$ cat src/rtl/uart_rx_pkg.sv
// Shared UART definitions: state encodings, data width and default divider.
// Also provides the 2-of-3 vote used when UART_RX_MAJORITY_EN is defined.
package uart_rx_pkg;

  localparam int unsigned UART_DATA_W       = 8;
  localparam int unsigned CLOCK_DIV_DEFAULT = 104;

  typedef enum logic [2:0] {
    StIdle  = 3'd0,
    StStart = 3'd1,
    StData  = 3'd2,
    StStop  = 3'd3,
    StBreak = 3'd4
  } uart_state_e;

  function automatic logic maj3(input logic [2:0] v);
    return (v[0] & v[1]) | (v[0] & v[2]) | (v[1] & v[2]);
  endfunction

endpackage

$ cat src/rtl/uart_rx_sync_2ff.sv
// Two-flop synchronizer for an asynchronous input; both flops reset to 1 (idle line level).
module uart_rx_sync_2ff (
  input  logic clock,
  input  logic reset,
  input  logic d,
  output logic q
);

  logic r_meta;
  logic r_q;

  always_ff @(posedge clock or posedge reset) begin
    if (reset) begin
      r_meta <= 1'b1;
      r_q    <= 1'b1;
    end else begin
      r_meta <= d;
      r_q    <= r_meta;
    end
  end

  assign q = r_q;

endmodule

$ cat src/rtl/uart_rx.sv
// 8N1 UART receiver, LSB first, bit period CLOCK_DIV+1 clocks.
// Optional macro UART_RX_MAJORITY_EN: samples are a 2-of-3 vote over recent rx_s values.
module uart_rx
  import uart_rx_pkg::*;
#(
  parameter int unsigned CLOCK_DIV = CLOCK_DIV_DEFAULT
) (
  input  logic                   clock,
  input  logic                   reset,
  input  logic                   rx,
  output logic [UART_DATA_W-1:0] data_out,
  output logic                   valid,
  output logic                   busy,
  output logic                   frame_err
);

  localparam logic [15:0] MidCnt = 16'(CLOCK_DIV / 2);
  localparam logic [15:0] DivCnt = 16'(CLOCK_DIV);

  logic w_rx_s;
  logic w_sample;

  uart_rx_sync_2ff u_sync (
    .clock (clock),
    .reset (reset),
    .d     (rx),
    .q     (w_rx_s)
  );

`ifdef UART_RX_MAJORITY_EN
  // Live rx_s plus two previous values form the 3-deep voting window.
  logic [1:0] r_hist;

  always_ff @(posedge clock or posedge reset) begin
    if (reset) begin
      r_hist <= 2'b11;
    end else begin
      r_hist <= {r_hist[0], w_rx_s};
    end
  end

  assign w_sample = maj3({r_hist, w_rx_s});
`else
  assign w_sample = w_rx_s;
`endif

  uart_state_e            r_state, w_state_next;
  logic [15:0]            r_count, w_count_next;
  logic [2:0]             r_bit_idx, w_bit_idx_next;
  logic [UART_DATA_W-1:0] r_shreg, w_shreg_next;
  logic [UART_DATA_W-1:0] r_data, w_data_next;
  logic                   r_valid, w_valid_next;
  logic                   r_ferr, w_ferr_next;

  always_ff @(posedge clock or posedge reset) begin
    if (reset) begin
      r_state   <= StIdle;
      r_count   <= '0;
      r_bit_idx <= '0;
      r_shreg   <= '0;
      r_data    <= '0;
      r_valid   <= 1'b0;
      r_ferr    <= 1'b0;
    end else begin
      r_state   <= w_state_next;
      r_count   <= w_count_next;
      r_bit_idx <= w_bit_idx_next;
      r_shreg   <= w_shreg_next;
      r_data    <= w_data_next;
      r_valid   <= w_valid_next;
      r_ferr    <= w_ferr_next;
    end
  end

  always_comb begin
    w_state_next   = r_state;
    w_count_next   = r_count + 16'd1;
    w_bit_idx_next = r_bit_idx;
    w_shreg_next   = r_shreg;
    w_data_next    = r_data;
    w_valid_next   = 1'b0;
    w_ferr_next    = r_ferr;
    unique case (r_state)
      StIdle: begin
        w_count_next = '0;
        if (!w_rx_s) w_state_next = StStart;
      end
      StStart: begin
        if (r_count == MidCnt) begin
          w_count_next   = '0;
          w_bit_idx_next = '0;
          w_state_next   = w_sample ? StIdle : StData;
        end
      end
      StData: begin
        if (r_count == DivCnt) begin
          w_count_next            = '0;
          w_shreg_next[r_bit_idx] = w_sample;
          if (r_bit_idx == 3'd7) begin
            w_state_next = StStop;
          end else begin
            w_bit_idx_next = r_bit_idx + 3'd1;
          end
        end
      end
      StStop: begin
        if (r_count == DivCnt) begin
          w_count_next = '0;
          if (w_sample) begin
            w_data_next  = r_shreg;
            w_valid_next = 1'b1;
            w_ferr_next  = 1'b0;
            w_state_next = StIdle;
          end else begin
            w_ferr_next  = 1'b1;
            w_state_next = StBreak;
          end
        end
      end
      StBreak: begin
        // Wait out a held-low line so it cannot look like a new start bit.
        w_count_next = '0;
        if (w_rx_s) w_state_next = StIdle;
      end
      default: begin
        w_count_next = '0;
        w_state_next = StIdle;
      end
    endcase
  end

  assign data_out  = r_data;
  assign valid     = r_valid;
  assign frame_err = r_ferr;
  // State is already IDLE during the valid cycle; hold busy through it.
  assign busy      = (r_state != StIdle) || r_valid;

endmodule
$ cat config.mk
export PLATFORM = asap7
export DESIGN_NAME = uart_rx
export DESIGN_NICKNAME = d
export VERILOG_FILES = /design/src/rtl/uart_rx_pkg.sv /design/src/rtl/uart_rx_sync_2ff.sv /design/src/rtl/uart_rx.sv
export SDC_FILE = /design/constraint.sdc
export NUM_CORES = 1
export LEC_CHECK = 0
export ABC_AREA = 1
export BUFFER_PORTS_ARGS = -buffer_cell BUFx2_ASAP7_75t_R
export CAP_MARGIN = 0
export CORE_MARGIN = 0.75
export CORE_UTILIZATION = 66
export CORNER = TC
export CTS_BUF_LIST = BUFx16f_ASAP7_75t_R
export CTS_CLUSTER_SIZE = 20
export DETAILED_ROUTE_END_ITERATION = 6
export GPL_TIMING_DRIVEN = 0
export PLACE_DENSITY = 0.87
export SYNTH_ARGS = -nofsm -noshare
export SYNTH_HDL_FRONTEND = slang
export SYNTH_SLANG_ARGS = --single-unit
$ cat constraint.sdc
# times in ps, capacitances in fF
create_clock -name clock -period 550 [get_ports clock]
set_input_delay 110 -clock clock [delete_from_list [all_inputs] [get_ports clock]]
set_output_delay 110 -clock clock [all_outputs]
set_load 0.5 [all_outputs]
==> key figures <==
Place
  – Placed cell areas: 42.8 um^2
  – GP Congestion: 0.547
  – Buffers on Ports: 13
  – Hpwl dp: 441 um

Worst setup path
  – Worst Setup SP: r_state[1]
  – Crit Path Category: reg2out
  – CP max stage delay: 74 ps
  – CP top delay family: flip-flops
  – Crit end category: output port
  – Crit Path Max Fanout: 5
  – Worst r2r path cells: 7
  – Crit path cell chain: INVx1 > OR4x1 > BUFx2
  – Worst path bufs/invs: 2
  – Setup crit end: busy
  – Flop-to-flop setup slack: 236 ps
  – Startpoint types: flop
  – CP arrival: 212 ps
  – Cell count along the critical path: 3
  – Slowest cell on crit path: DFFASRHQNx1
  – R2R Path End: r_bit_idx[2]
  – Reg2reg start: r_count[11]
  – Worst Path Required: 440 ps

Detailed routing
  – Vias per inst: 6.01
  – Pre-antenna DRT Iters: 2
  – DRC: 0
  – Final wirelength: 575 um
  – WL/cell: 1.47 um
  – Routed vias: 2356
  – ANT nets after route: 0
  – DRT iter0 DRCs: 12

Synthesis
  – Ranking of synthesized cells by area: DFFASRHQNx1 42%, NAND2x1 9.4%, NOR2x1 7.8%
  – Mapped Cells: 275
  – Synth top area share: 41.8%
  – Flops & latches, synth: 42
  – Mapped cell area: 38.1 um^2
  – Post-synth cell types: 25
  – Synthesized area per cell: 0.139 um^2
  – Synth area leader: DFFASRHQNx1
  – Sequential cell area fraction in the yosys report: 41.8%
  – Synth Warn #: 1

Floorplanning
  – Cell Rows: 27
  – Die ar.: 82.8 um^2
  – Initial Util: 69.2%
  – Chip Width: 9.10 um
  – Io pins: 14
  – Die height: 9.10 um
  – Core region area: 55.1 um^2

Global routing
  – First-pass GRT wire length: 993 um
  – Vias in the first global route: 2316
  – GRT Resource Usage Total: 9.68%
  – GR Util M2: 19.1%
  – Global route overflow: 0
  – Largest net degree at the start of global routing: 26
  – M4 Usage GRT: 2.01%
  – Most used routing layer: M3
  – M3 usage: 22.9%

Power and ir drop
  – Peak VDD IR: 1590 uV
  – Reg power frac: 32.1%
  – Gate power share: 3.7%
  – Switching Fraction: 27.0%
  – Cell area power density: 3650 mW/mm^2
  – P_int: 119 uW
  – NetSw: 44.0 uW
  – Pleak: 0.0365 uW
  – Clock power share: 64.2%

Layout
  – Seq. cell area: 15.9 um^2
  – Share of cells above drive strength 1: 21.3%
  – Inserted Diodes: 0
  – Final Instance Area: 44.6 um^2
  – Multi-input logic area: 19.7 um^2
  – Layout area overhead: 17.1%
  – Final nets: 340
  – Fill count: 277

STA
  – Fmax: 3100 MHz
  – Final critical-path share of the clock period: 58.6%
  – Rel. slew slack: 65.6%
  – RSZ-0062 raised after global routing: false
  – Min Clock Period, post-route: 322 ps
  – Total Neg Setup Slack: 0 ps
  – Worst Max-Slew Pin Slew: 110 ps
  – Clock Skews: 3.65 ps
  – Final count of hold timing violations: 0
  – Final count of negative-setup-slack endpoints: 0
  – Slew Limit Fails: 0

CTS
  – CTS Buf Count: 5
  – Root Buffer: BUFx16f
  – H-tree Lvls: 2
  – Worst skew pair latency: 41 ps
  – Postcts setup bufs: 0
  – Cts hold-fix bufs: 0
  – Post-cts resize count: 0
  – Clk buf depth: 2
  – Clk sink count: 42
  – CTS tree: built
  – Clk pin slew, worst setup/hold paths: 13 ps

Flow run
  – Max Cap Viol: 0

Outcome
  – Status: complete, no violations

Worst hold path
  – Worst hold-check path type: reg2reg
## state kept, by name (all words and copies together), names as in the netlist
name / cells
data_out: 8
frame_err: 1
r_bit_idx: 3
r_count: 16
r_shreg: 8
r_state: 3
u_sync.q: 1
u_sync.r_meta: 1
valid: 1
## worst min path at each step
| stage | startpoint | endpoint | slack [ps] | depth (start not counted) |
|---|---|---|---|---|
| floorplan | u_sync.r_meta | u_sync.q | 47 | 1 |
| global placement | u_sync.r_meta | u_sync.q | 47 | 1 |
| detailed placement | u_sync.r_meta | u_sync.q | 48 | 1 |
| CTS | u_sync.r_meta | u_sync.q | 46 | 1 |
| global route | u_sync.r_meta | u_sync.q | 46 | 1 |
| finish | u_sync.r_meta | u_sync.q | 45 | 1 |
## through the flow
step	std cells	total power [uW]	util, %	setup WS (ps)	hold slack (ps)
CTS	392	163	81.0	227	45.9
floorplan	316	57.8	-	256	46.6
detailed placement	384	59.2	77.6	233	47.5
global route	392	166	81.0	222	45.7
finish	392	163	81.0	228	45.3
global placement	383	58.5	77.0	220	46.7
## layout by cell type (no fill, tap or decap)
cell         synthesis  routed
INVx1               44      43
DFFASRHQNx1         42      42
TIEHIx1              1      42
NAND2x1             41      41
NOR2x1              34      34
OAI21x1             22      22
BUFx2                2      15
AND3x1              12      12
NAND3x1             12      12
AND2x2               9       9
NOR2x2               7       7
OA21x2               7       7
NAND2x2              6       6
AOI21x1              6       6
NOR3x1               6       6
BUFx16f              0       6
AO21x1               5       5
XOR2x2               5       5
INVx3                2       4
AND2x4               4       4
INVx2                2       3
OA211x2              2       2
BUFx6f               1       1
AND3x4               1       1
XNOR2x2              1       1
OR4x1                1       1
INVx5                0       1
## metal layers
layer  wire [um]  share of wire, %
M7             0                 0
M2           191                33
M3           331                58
M4            40               7.0
M5            11               1.9
M6             0                 0
## synthesized netlist by cell type
master and number:
INVx1 44, AND3x1 12, NOR2x1 34, BUFx6f 1, XOR2x2 5, NAND3x1 12
NOR2x2 7, OA211x2 2, OAI21x1 22, OA21x2 7, INVx2 2, BUFx2 2
AOI21x1 6, INVx3 2, AND3x4 1, NAND2x1 41, XNOR2x2 1, AO21x1 5
OR4x1 1, TIEHIx1 1, AND2x2 9, AND2x4 4, DFFASRHQNx1 42, NAND2x2 6
NOR3x1 6
## power by group through the flow
stage                     Sequential [uW]  Combinational, uW  Clock (uW)
after floorplan                      53.4               4.43           0
after global placement               53.4               5.10           0
after detailed placement             53.4               5.87           0
after CTS                            52.4               5.90         105
after global routing                 52.2               6.53         108
final                                52.3               6.01         104
## logic make-up (layout without fill, tap and decap cells)
kind of cell              count (synthesis)  in the layout  share of synthesized area, %
AOI/OAI and AO/OA                        42             42                          12.2
xor gates and xnor gates                  6              6                          2.52
buffers and inverters                    51             73                          6.50
DFF                                      42             42                          41.8
other                                     1             42                         0.115
and+or+nand+nor                         133            133                          36.9
## layout make-up
cell class                 instances  area share, %
buffer                             3          0.653
clock buffer                       5           3.59
clock inverter                     3          0.555
inverter                          48           4.93
multi-input combinational        181           44.1
sequential                        42           35.7
tap                               54           3.53
tie                               42           4.12
timing repair buffer              14           2.84
(Power assumes the default switching activity.)
